## config.mk

```make
export PLATFORM = asap7
export DESIGN_NAME = decoder_scan_sequencer
export DESIGN_NICKNAME = d
export VERILOG_FILES = /design/src/rtl/decoder_pkg.sv /design/src/rtl/scan_dwell_timer.sv /design/src/rtl/decoder_scan_sequencer.sv
export SDC_FILE = /design/constraint.sdc
export NUM_CORES = 1
export LEC_CHECK = 0
export ABC_AREA = 1
export BUFFER_PORTS_ARGS = -buffer_cell BUFx3_ASAP7_75t_R
export CORE_MARGIN = 1
export CORE_UTILIZATION = 25
export CORNER = BC
export CTS_CLUSTER_SIZE = 12
export DETAILED_ROUTE_END_ITERATION = 8
export REMOVE_ABC_BUFFERS = 1
export SETUP_SLACK_MARGIN = 10.0
export SLEW_MARGIN = 15
export SYNTH_ARGS = -nofsm -noshare
export SYNTH_HDL_FRONTEND = slang
export SYNTH_SLANG_ARGS = --single-unit
```

## constraint.sdc

```tcl
# times in ps, capacitances in fF
create_clock -name clk -period 100 [get_ports clk]
set_input_delay 10 -clock clk [delete_from_list [all_inputs] [get_ports clk]]
set_output_delay 10 -clock clk [all_outputs]
set_load 2 [all_outputs]
```

## src/rtl/decoder_pkg.sv

```systemverilog
// Shared types and helpers for the decoder scan sequencer.
package decoder_pkg;

  typedef enum logic [1:0] {S_IDLE, S_DWELL, S_BLANK} scan_state_t;

  // Highest select code for an n-bit decoder select bus.
  function automatic int unsigned sel_max(input int unsigned n);
    return (32'd1 << n) - 32'd1;
  endfunction

endpackage

```

## src/rtl/scan_dwell_timer.sv

```systemverilog
// Loadable up-counter: counts 0..last and flags the terminal value.
module scan_dwell_timer #(
  parameter int CNT_W = 1
) (
  input  logic             clk,
  input  logic             rst,
  input  logic             clear,
  input  logic             en,
  input  logic [CNT_W-1:0] last,
  output logic             tc
);

  logic [CNT_W-1:0] count;

  always_ff @(posedge clk) begin
    if (rst || clear) begin
      count <= '0;
    end else if (en) begin
      count <= count + CNT_W'(1);
    end
  end

  assign tc = (count == last);

endmodule

```

## src/rtl/decoder_scan_sequencer.sv

```systemverilog
// Sweeps a decoder select code 0..top, holding each code for DWELL_CYCLES clocks.
// Optional inter-code blanking gap is enabled with the SCAN_BLANKING_EN macro.
module decoder_scan_sequencer
  import decoder_pkg::*;
#(
  parameter int NUM_OF_BITS  = 2,
  parameter int DWELL_CYCLES = 4,
  parameter int BLANK_CYCLES = 1
) (
  input  logic                   clk,
  input  logic                   rst,
  input  logic                   start,
  input  logic                   stop,
  input  logic                   continuous,
  output logic [NUM_OF_BITS-1:0] a,
  output logic                   ena,
  output logic                   busy,
  output logic                   sweep_done
);

  localparam int CNT_MAX = (DWELL_CYCLES > BLANK_CYCLES) ? DWELL_CYCLES : BLANK_CYCLES;
  localparam int CNT_W   = (CNT_MAX > 1) ? $clog2(CNT_MAX) : 1;
  localparam logic [CNT_W-1:0]       DWELL_LAST = CNT_W'(DWELL_CYCLES - 1);
  localparam logic [NUM_OF_BITS-1:0] TOP_CODE   = NUM_OF_BITS'(sel_max(NUM_OF_BITS));

  scan_state_t            state, state_n;
  logic [NUM_OF_BITS-1:0] a_n;
  logic                   ena_n, busy_n, done_n;
  logic                   tmr_clear, tmr_en, tmr_tc;
  logic [CNT_W-1:0]       tmr_last;

`ifdef SCAN_BLANKING_EN
  localparam logic [CNT_W-1:0] BLANK_LAST = CNT_W'(BLANK_CYCLES - 1);
  assign tmr_last = (state == S_BLANK) ? BLANK_LAST : DWELL_LAST;
`else
  assign tmr_last = DWELL_LAST;
`endif

  scan_dwell_timer #(.CNT_W(CNT_W)) u_timer (
    .clk   (clk),
    .rst   (rst),
    .clear (tmr_clear),
    .en    (tmr_en),
    .last  (tmr_last),
    .tc    (tmr_tc)
  );

  always_ff @(posedge clk) begin
    if (rst) begin
      state      <= S_IDLE;
      a          <= '0;
      ena        <= 1'b0;
      busy       <= 1'b0;
      sweep_done <= 1'b0;
    end else begin
      state      <= state_n;
      a          <= a_n;
      ena        <= ena_n;
      busy       <= busy_n;
      sweep_done <= done_n;
    end
  end

  // Outputs are computed one cycle ahead so a and ena update on the same edge.
  always_comb begin
    state_n   = state;
    a_n       = a;
    ena_n     = ena;
    busy_n    = busy;
    done_n    = 1'b0;
    tmr_clear = 1'b0;
    tmr_en    = 1'b0;

    case (state)
      S_IDLE: begin
        a_n       = '0;
        ena_n     = 1'b0;
        busy_n    = 1'b0;
        tmr_clear = 1'b1;
        if (start && !stop) begin
          state_n = S_DWELL;
          ena_n   = 1'b1;
          busy_n  = 1'b1;
        end
      end

      S_DWELL: begin
        if (stop) begin
          state_n   = S_IDLE;
          a_n       = '0;
          ena_n     = 1'b0;
          busy_n    = 1'b0;
          tmr_clear = 1'b1;
        end else if (tmr_tc) begin
          tmr_clear = 1'b1;
          if (a != TOP_CODE) begin
`ifdef SCAN_BLANKING_EN
            state_n = S_BLANK;
            ena_n   = 1'b0;
`else
            a_n     = a + NUM_OF_BITS'(1);
`endif
          end else begin
            done_n = 1'b1;
            if (continuous) begin
`ifdef SCAN_BLANKING_EN
              state_n = S_BLANK;
              ena_n   = 1'b0;
`else
              a_n     = '0;
`endif
            end else begin
              state_n = S_IDLE;
              a_n     = '0;
              ena_n   = 1'b0;
              busy_n  = 1'b0;
            end
          end
        end else begin
          tmr_en = 1'b1;
        end
      end

`ifdef SCAN_BLANKING_EN
      S_BLANK: begin
        if (stop) begin
          state_n   = S_IDLE;
          a_n       = '0;
          ena_n     = 1'b0;
          busy_n    = 1'b0;
          tmr_clear = 1'b1;
        end else if (tmr_tc) begin
          // Advancing modulo 2**NUM_OF_BITS covers the continuous wrap from top to 0.
          tmr_clear = 1'b1;
          state_n   = S_DWELL;
          a_n       = a + NUM_OF_BITS'(1);
          ena_n     = 1'b1;
        end else begin
          tmr_en = 1'b1;
        end
      end
`endif

      default: begin
        state_n   = S_IDLE;
        a_n       = '0;
        ena_n     = 1'b0;
        busy_n    = 1'b0;
        tmr_clear = 1'b1;
      end
    endcase
  end

endmodule

```

# After elaboration in Yosys (flattened, before gate mapping)
# Index checks and enable logic that the tools add are counted.
totals:
  wordCells: 44
  output_inout_bits: 5
  reg_bits: 8
classes:
  n_reduce_logical: 8
  eq_ne: 7
  bitwise: 2
  n_addsub: 2
  muxes: 20
ops:
  columns: ["operator", "n"]
  rows:
  - ["$mux W1", 12]
  - ["$mux W2", 6]
  - ["$ne A3 B3 Y1 const B", 3]
  - ["$add A2 B1 Y2 const B", 2]
  - ["$ne A2 B2 Y1 const B", 2]
  - ["$pmux W2 S2", 1]
  - ["$reduce_and A4 Y1", 1]
  - ["$reduce_or A4 Y1", 1]
  - ["$reduce_and A3 Y1", 1]
  - ["$reduce_or A3 Y1", 1]
  - ["$eq A2 B1 Y1 const B", 1]
  - ["$eq A2 B2 Y1 const B", 1]
  - ["$logic_not A2 Y1", 1]
  - ["$not A1 Y1", 2]
  - ["$pmux W1 S2", 1]
  - ["$logic_and A1 B1 Y1", 1]
  - ["$logic_not A1 Y1", 1]
  - ["$logic_or A1 B1 Y1", 1]

# Longest topological paths before layout
# Gate-level depths: netlist of run 1.
logic_depth:
  word_depth: 5
  mapped_depth: 4
  ltp_nobuf: 4

# By module
# From an unflattened synthesis of run 1, not the netlist that was laid out.
hier_totals:
  hier_cells: 48
  area_unflattened_um2: 6.036
modules_own_cells:
  columns: ["module", "cells_per_inst", "instances", "seq_area_each_um2", "area_per_inst_um2"]
  rows:
  - ["decoder_scan_sequencer", 34, 1, 1.458, 3.937]
  - ["scan_dwell_timer", 14, 1, 0.583, 2.100]

# Least setup slack after synthesis of run 1
# No wires, ideal clock.
synth_path:
  kind: "register to register"
  start: "register u_timer.count[0]"
  end: "register a[1]"
  required_ps: 84.7
  synth_period_minus_slack_ps: 113.7
  setup_time_ps: 15.3
  slack_ps: -13.7
  t_arrival_ps: 98.4
  path_stages_with_launch: 5
  path_buffers: 0
  path_cell_list: "DFFHQNx1 NOR2x2 NAND2x2 XOR2x1 NOR2x2"
synth_via:
  elab_chain_len: 1
synth_rtl:
  columns: ["item", "line", "rtl"]
  rows:
  - ["start, declared", "scan_dwell_timer.sv:13", "logic [CNT_W-1:0] count;"]
  - ["start signal, assigned", "scan_dwell_timer.sv:19", "count <= count + CNT_W'(1);"]
  - ["$eq A2 B2 Y1", "scan_dwell_timer.sv:23", "assign tc = (count == last);"]
  - ["end signal, assigned", "decoder_scan_sequencer.sv:57", "a <= a_n;"]
  - ["end, declared", "decoder_scan_sequencer.sv:15", "output logic [NUM_OF_BITS-1:0] a,"]
# Every way passes these cells.
# A chain may end at the register's enable or synchronous reset.

# Worst setup path in the final report of run 1
layout_path:
  start: "register a[0]"
  end: "output port a[0]"
# No word-level cell between the ends.

==> results of run 1 <==
logic make-up (layout without fill, tap and decap cells):
group	count (synthesis)	in the layout	synth area share, %
AND/OR/NAND/NOR	12	12	31.6
buffers and inverters	8	28	9.12
flip-flops	7	7	42.6
AO/OA/AOI/OAI	4	4	9.73
XOR/XNOR	2	2	6.99
synth_stat cells:
| master | n | area (sq um) |
|---|---|---|
| NOR2x2 | 2 | 0.292 |
| AND3x1 | 1 | 0.0875 |
| DFFHQNx1 | 7 | 2.04 |
| INVx2 | 1 | 0.0583 |
| NOR3x2 | 1 | 0.292 |
| OR2x2 | 1 | 0.0875 |
| XOR2x2 | 1 | 0.160 |
| AOI21x1 | 2 | 0.233 |
| NOR2x1 | 1 | 0.0875 |
| AND4x1 | 1 | 0.102 |
| INVx4 | 1 | 0.0875 |
| NAND3x1 | 1 | 0.160 |
| BUFx2 | 1 | 0.0729 |
| AND2x2 | 2 | 0.175 |
| NAND2x1 | 1 | 0.0875 |
| INVx1 | 5 | 0.219 |
| NAND2x2 | 1 | 0.146 |
| XOR2x1 | 1 | 0.175 |
| OAI21x1 | 2 | 0.233 |
power by group through the flow:
stage | logic, W | clock network, W | registers (W)
finish | 0.0000195 | 0.0000910 | 0.000111
global route | 0.0000206 | 0.0000980 | 0.000111
CTS | 0.0000196 | 0.0000934 | 0.000111
detailed placement | 0.0000169 | 0 | 0.000114
global placement | 0.0000169 | 0 | 0.000114
floorplan | 0.00000824 | 0 | 0.000114
worst paths after layout:
kind,from,to,cells past startpoint
setup / recovery,a[0],a[0],3
hold / removal,stop,busy,4
setup reg to reg,a[0],a[1],5
hold reg to reg,busy,busy,4
registers in the layout, indices dropped and copies added (netlist names):
register / cells
u_timer.count: 2
a: 2
state: 1
sweep_done: 1
busy: 1
repair_timing:
| item | CTS | global route |
|---|---|---|
| cloned | 0 | 0 |
| hold buffers | 0 | 0 |
| setup buffers | 4 | 0 |
| gates resized for setup | 6 | 0 |
| setup endpoints to repair | 12 | 12 |
| pin swaps | 5 | 0 |
stage by stage:
step	power, W	setup TNS (ps)	hold WS (ps)
6_report	0.000221	-48.9	9.36
5_1_grt	0.000229	-69.8	10.1
4_1_cts	0.000223	-51.8	8.83
3_5_place_dp	0.000131	-68.3	39.4
3_3_place_gp	0.000131	-64.2	39.2
2_1_floorplan	0.000122	-57.2	22.7
worst register-to-register path: cells and delay by family, from the launching register on:
family        cells  stage delay (ps)
flops             1               45
buf+inv           2               23
xor+xnor          1               21
simple gates      2               16
layer usage:
metal / global-route usage [%] / wire length, um / up-vias
M6: 0 / 0 / 0
M1: - / - / 138
M7: 0 / 0 / -
M2: 4.68 / 27 / 143
M4: 0.510 / 3 / 9
M5: 3.13 / 8 / 0
M3: 4.27 / 26 / 13
area by class of cell:
cell class | count | area [sq um] | area share, %
clock buffer | 4 | 0.292 | 3.87
timing repair buffer | 17 | 1.60 | 21.3
inverter | 7 | 0.379 | 5.03
multi-input combinational | 18 | 2.32 | 30.8
sequential | 7 | 2.07 | 27.5
tap | 30 | 0.875 | 11.6
==> flow_metrics.tcl, run 1 <==
set metrics [dict create \
    status "finished with violations" \
    violations "setup timing" \
    critPathRequiredTime_ps 90 \
    reg2reg_slack_ps -13 \
    syn_inst 33 \
    final_max_slew_viol_count 0 \
    swShare_pct 22.5 \
    clkPwrFrac_pct 41.2 \
    root_buffer "BUFx2" \
    numCtsBuffers 3 \
    final_common_cell "BUFx3" \
    clk_pin_slew_worst_paths_ps 11 \
    maxCapViolations 0 \
    combPwrFrac_pct 8.8 \
    clock_latency_ps 27 \
    die_y_um 6.38 \
    core_area_sq_um 17.5 \
    synth_seq_cells 7 \
    yosysUniqueCellTypes 19 \
    rsz0062_at_grt "yes" \
    finClkSkew_ps 1.20 \
    worstPathMaxFanout 2 \
    post-place-ws_ps -15.3 \
    crit_buf_inv 3 \
    fill_cells 101 \
    die_x_um 6.38 \
    post_layout_nonfiller_instances 83 \
    yosysWarnings 1 \
    hp-class "in -> reg" \
    gp_congestion 0.457 \
    final_util_pct 43.1 \
    drive_above_1_share_pct 64.2 \
    drt-total-wl_um 65 \
    io_pins 10 \
    post_dp_cell_area_sq_um 6.74 \
    cts_sinks 7 \
    routed_via_density 3.65 \
    dieArea_sq_um 40.7 \
    placedCellCount 75 \
    grt_pass1_vias 341 \
    drtIter0Drc 1 \
    clockBufferDepth 2 \
    p_sw_w 0.0000497 \
    portBuffers 9 \
    synth-seq-area-share_pct 42.6 \
    post-route-min-period_ps 114 \
    p_leak_nw 5.06 \
    worst_slack_ps -14.2 \
    grt_pass1_wl_um 120 \
    insertedDiodeCount 0 \
    cp_cell_sequence "INVx4 -> BUFx6f -> BUFx6f" \
    tightest_slew_ps 34.2 \
    fmax_mhz 8760 \
    cp_top_family "flip-flops" \
    cts_tree "done" \
    p_int_w 0.000171 \
    path_common_cell "BUFx6f" \
    slowest_delay_ps 46 \
    dp_hpwl_um 53.9 \
    final_cell_mix "15 x BUFx3, 5 x DFFHQNx1, 4 x INVx1, 4 x BUFx2" \
    drcViolationCount 0 \
    cp-start-kind "flip-flop" \
    fin_area_sq_um 7.54 \
    grt_overflow 0 \
    htree_num_levels 1 \
    cp_data_arrival_time_ps 104 \
    avgSynthCellArea_sq_um 0.145 \
    netlist_area_sq_um 4.80 \
    finalNetCount 59 \
    fin_crit_sh_pct 114 \
    cp_slowest_cell "DFFHQNx1" \
    final_antenna_net_count 0 \
    p_seq_share_pct 50.0 \
    grt_max_degree 7 \
    start_util_pct 27.4 \
    setup_violations 6 \
    path_class "reg -> out" \
    rows 15 \
    p_per_area_nw_per_um2 29300 \
    cp-end-kind "primary output" \
    vdd_drop_max_uv 7170 \
    first_pass_iters 2 \
    area_delta_synth_final_pct 57.1 \
    vias 303 \
    routedWlPerCell_um 0.783 \
    maxSlewHeadroom_pct 89.3 \
    grt.total_usage_pct 2.50 \
    final-hold-violation-count 0 \
]
No activity file was read; power rests on OpenSTA's default activity.
==> run 2, diff against run 1 <==
--- a/config.mk
+++ b/config.mk
@@ -18,3 +18,4 @@
 export SYNTH_ARGS = -nofsm -noshare
 export SYNTH_HDL_FRONTEND = slang
 export SYNTH_SLANG_ARGS = --single-unit
+export TNS_END_PERCENT = 20
==> run 2 against run 1 <==
The flow still finishes with violations (setup timing). Critical path depth unchanged. Sequential share of layout area rose by 0.99 points. First-iteration DRC count stayed put. Combinational power fell by 13%. Hold slack worse by 2.6 ps. Via count fell by 6.9%. Global-route usage shrank 0.20 points. Worst setup slack lost 0.10 ps. Final cell count fell by 3.6%. Power down 0.76%. Routed wire length down 7.7%. Count of clock-buffer cells in the layout is the same. Largest cell class unchanged. Largest power group unchanged.
==> flow_metrics.tcl, run 2 (same netlist as run 1, synthesis figures left out) <==
set metrics [dict create \
    final_max_slew_viol_count 0 \
    crit_start "a[0]" \
    setup_violations 7 \
    first_pass_iters 2 \
    r2r_end "a[1]" \
    portBuffers 9 \
    reg_top3 "a: 2 flops, u_timer.count: 2 flops" \
    holdWs_ps 6.78 \
    htree_num_levels 1 \
    post_dp_cell_area_sq_um 6.74 \
    grt.total_usage_pct 2.31 \
    worst_slack_ps -14.3 \
    cp-start-kind "flip-flop" \
    maxCapViolations 0 \
    p_seq_share_pct 50.7 \
    final-hold-violation-count 0 \
    r2r_cells 5 \
    cts_tree "done" \
    drt-total-wl_um 60 \
    fin_area_sq_um 7.28 \
    rsz0062_at_grt "yes" \
    routed_via_density 3.53 \
    numCtsBuffers 3 \
    final_antenna_net_count 0 \
    cts_sinks 7 \
    final_cell_mix "12 x BUFx3, 5 x DFFHQNx1, 4 x INVx1, 4 x BUFx2" \
    vias 282 \
    p_leak_nw 4.74 \
    hp-start "stop" \
    maxSlewHeadroom_pct 89.5 \
    fin_crit_sh_pct 114 \
    clock_latency_ps 27 \
    reg2reg_slack_ps -13 \
    path_class "reg -> out" \
    power_w 0.000219 \
    cp_data_arrival_time_ps 104 \
    placedCellCount 75 \
    swShare_pct 22.6 \
    start_util_pct 27.4 \
    post_layout_nonfiller_instances 80 \
    io_pins 10 \
    crit_end "a[0]" \
    area_delta_synth_final_pct 51.7 \
    cts_hold_buf 0 \
    violations "setup timing" \
    p_per_area_nw_per_um2 30200 \
    vdd_drop_max_uv 7180 \
    fmax_mhz 8750 \
    drive_above_1_share_pct 62.0 \
    dp_hpwl_um 53.9 \
    rows 15 \
    die_y_um 6.38 \
    status "finished with violations" \
    hp-class "in -> reg" \
    tightest_slew_ps 33.6 \
    post-route-min-period_ps 114 \
    routedWlPerCell_um 0.750 \
    clkPwrFrac_pct 41.6 \
    dieArea_sq_um 40.7 \
    insertedDiodeCount 0 \
    grt_max_degree 7 \
    clk_pin_slew_worst_paths_ps 11 \
    drcViolationCount 0 \
    regToRegStartpoint "a[0]" \
    gp_congestion 0.457 \
    die_x_um 6.38 \
    root_buffer "BUFx2" \
    grt_overflow 0 \
    worstPathMaxFanout 2 \
    finalNetCount 56 \
    grt_pass1_wl_um 111 \
    combPwrFrac_pct 7.7 \
    finClkSkew_ps 1.26 \
    cp-end-kind "primary output" \
    p_sw_w 0.0000495 \
    critPathRequiredTime_ps 90 \
    grt_pass1_vias 317 \
    clockBufferDepth 2 \
    drtIter0Drc 1 \
    core_area_sq_um 17.5 \
    p_int_w 0.000170 \
    final_common_cell "BUFx3" \
]
[run 2: cell count changes in the layout (fill, tap and decap cells not counted)]
cell,before,now
BUFx3,15,12
[run 2: area by class of cell]
class                           count  area, sq um
Inverter                            7        0.379
Sequential cell                     7         2.07
Clock buffer                        4        0.292
Tap cell                           30        0.875
Multi-Input combinational cell     18         2.32
Timing Repair Buffer               14         1.34
Fill cell                         102         10.2
[run 2: power groups by stage]
| stage | clock (W) | combinational, W | sequential [W] |
|---|---|---|---|
| floorplan | 0 | 0.00000824 | 0.000114 |
| global placement | 0 | 0.0000169 | 0.000114 |
| detailed placement | 0 | 0.0000169 | 0.000114 |
| CTS | 0.0000934 | 0.0000170 | 0.000111 |
| global route | 0.0000977 | 0.0000180 | 0.000111 |
| finish | 0.0000913 | 0.0000169 | 0.000111 |
[run 2: critical path, stage by stage (launching register included)]
cell	delay, ps
DFFHQNx1	46
INVx4	7
BUFx6f	12
BUFx6f	11
[run 2: repair_timing]
| item | CTS | global route |
|---|---|---|
| setup endpoints to repair | 12 | 12 |
| setup buffers | 1 | 0 |
| resized for setup | 6 | 0 |
| cloned | 0 | 0 |
| pin swaps | 5 | 2 |
[run 2: worst min-delay path by stage]
stage / endpoint / slack, ps / depth (start not counted)
4_1_cts: busy / 9 / 4
3_3_place_gp: busy / 39 / 5
5_1_grt: sweep_done / 7 / 3
2_1_floorplan: sweep_done / 23 / 2
3_5_place_dp: busy / 39 / 4
6_report: sweep_done / 7 / 3
[run 2: through the flow]
step	util, %	worst slack, ps	TNS, ps
after global placement	38.5	-13.7	-64.2
after detailed placement	38.5	-15.3	-68.3
final	41.6	-14.3	-54.8
after global routing	41.6	-17.3	-82.3
after CTS	41.6	-15.1	-59.1
after floorplan	-	-13.7	-57.2
[run 2: layer usage]
| metal | up-vias | track usage (%) | routed length [um] |
|---|---|---|---|
| M7 | - | 0 | 0 |
| M6 | 0 | 0 | 0 |
| M5 | 0 | 3.13 | 8 |
| M4 | 9 | 0.510 | 3 |
| M3 | 13 | 3.57 | 23 |
| M2 | 128 | 4.49 | 25 |
| M1 | 132 | - | - |
==> run 3, diff against run 2 <==
==> constraint.sdc (replaced) <==
# times in ps, capacitances in fF
create_clock -name clk -period 116 [get_ports clk]
set_input_delay 11.6 -clock clk [delete_from_list [all_inputs] [get_ports clk]]
set_output_delay 11.6 -clock clk [all_outputs]
set_load 2 [all_outputs]
==> run 3 against run 2 <==
The run now ends clean. Combinational power decreased by 4%. Critical path depth increased by 1. Utilization decreased by 0.92 points. Critical path type is now reg -> reg. Largest cell class unchanged. Largest power group unchanged. Highest routed layer unchanged.
==> flow_metrics.tcl, run 3 (same netlist as run 1, synthesis figures left out) <==
set metrics [dict create \
    post-route-min-period_ps 109 \
    critPathRequiredTime_ps 136 \
    drt-m2-wl_um 21 \
    drive_above_1_share_pct 59.2 \
    core_area_sq_um 17.5 \
    grt_pass1_vias 312 \
    first_pass_iters 2 \
    fmax_mhz 9140 \
    worstPathMaxFanout 4 \
    clockBufferDepth 2 \
    final_max_slew_viol_count 0 \
    power_w 0.000191 \
    drcViolationCount 0 \
    final_antenna_net_count 0 \
    cts_tree "done" \
    final-hold-violation-count 0 \
    rsz0062_at_grt "yes" \
    grt_max_degree 7 \
    insertedDiodeCount 0 \
    io_pins 10 \
    reg_top3 "a: 2 flops, u_timer.count: 2 flops" \
    htree_num_levels 1 \
    final_common_cell "BUFx3" \
    die_y_um 6.38 \
    final_cell_mix "12 x BUFx3, 5 x INVx1, 5 x DFFHQNx1, 4 x BUFx2" \
    finClkSkew_ps 1.11 \
    area_delta_synth_final_pct 48.3 \
    grt_overflow 0 \
    post_dp_cell_area_sq_um 6.56 \
    finalNetCount 55 \
    numCtsBuffers 3 \
    gp_congestion 0.457 \
    maxCapViolations 0 \
    routed_via_density 3.62 \
    setup_violations 0 \
    p_per_area_nw_per_um2 26900 \
    clock_latency_ps 27 \
    tightest_slew_ps 31.2 \
    fin_crit_sh_pct 94.4 \
    maxSlewHeadroom_pct 90.3 \
    rows 15 \
    path_common_cell "NOR2x2" \
    clk_pin_slew_worst_paths_ps 11 \
    cp_slowest_cell "DFFHQNx2" \
    path_class "reg -> reg" \
    drtIter0Drc 4 \
    cts_sinks 7 \
    hp-class "in -> reg" \
    fin_area_sq_um 7.12 \
    portBuffers 9 \
    fill_cells 96 \
    p_leak_nw 4.48 \
    cp-end-kind "flip-flop" \
    drt-total-wl_um 60 \
    vdd_drop_max_uv 4440 \
    start_util_pct 27.4 \
    dp_hpwl_um 52.8 \
    wl_m3_um 26 \
    die_x_um 6.38 \
    grt_pass1_wl_um 116 \
    vias 286 \
    tns_ps 0 \
    slowest_delay_ps 50 \
    cp_data_arrival_time_ps 129 \
    dieArea_sq_um 40.7 \
    root_buffer "BUFx2" \
    cp_cell_sequence "NOR2x2 -> NAND2x2 -> XOR2x1 -> NOR2x2" \
    wl_m4_um 4 \
    status "finished clean" \
    holdWs_ps 11.1 \
    grt.total_usage_pct 2.38 \
    cp-start-kind "flip-flop" \
    routedWlPerCell_um 0.759 \
]
run 3: cell types whose count changed in the layout (fill, tap and decap cells not counted), sizes merged:
cell	delta
BUF	-1
run 3: metrics by stage:
step / util, % / setup WS, ps / instances
6_report: 40.7 / 6.55 / 79
5_1_grt: 40.7 / 2.42 / 79
4_1_cts: 40.2 / 6.15 / 78
3_5_place_dp: 37.5 / 0.710 / 73
3_3_place_gp: 37.5 / 0.463 / 73
2_1_floorplan: - / 2.27 / 32
run 3: worst max-delay path: cells and delay by family (launching register included):
family / cells / cell delay (ps)
and+or+nand+nor: 3 / 30
xor gates and xnor gates: 1 / 21
DFF: 1 / 50
run 3: report_power, final:
part / internal, W / switching (W)
clock: 0.0000454 / 0.0000345
sequential: 0.0000933 / 0.00000170
combinational: 0.00000830 / 0.00000787
run 3: cell type report:
type	instances	area [sq um]	share of cell area [%]
multi-input cells	18	2.32	32.6
flip-flops and latches	7	2.07	29.1
repair buffers	13	1.20	16.8
well taps	30	0.875	12.3
inverters	7	0.365	5.12
clock buffers	4	0.292	4.10
run 3: worst paths after layout:
| path | from | endpoint | slack, ps | cells after the start |
|---|---|---|---|---|
| max | u_timer.count[0] | a[1] | 7 | 4 |
| min reg2reg | busy | busy | 45 | 3 |
| max reg2reg | u_timer.count[0] | a[1] | 7 | 4 |
| min | stop | busy | 11 | 4 |
run 3: layer usage:
metal	part of all wire (%)	track usage, %	up-vias
M5	12	3.13	0
M6	0	0	0
M3	43	3.65	13
M2	35	4.67	137
M4	6.7	0.612	8
M1	-	-	128
M7	0	0	-
run 3: what timing repair did:
item / in CTS / in global routing
gates cloned: 0 / 0
resized for setup: 4 / 0
endpoints found under the setup margin: 5 / 7
endpoints found under the hold margin: 0 / 0
pin swaps: 2 / 0
hold buffers: 0 / 0
setup buffers: 1 / 1
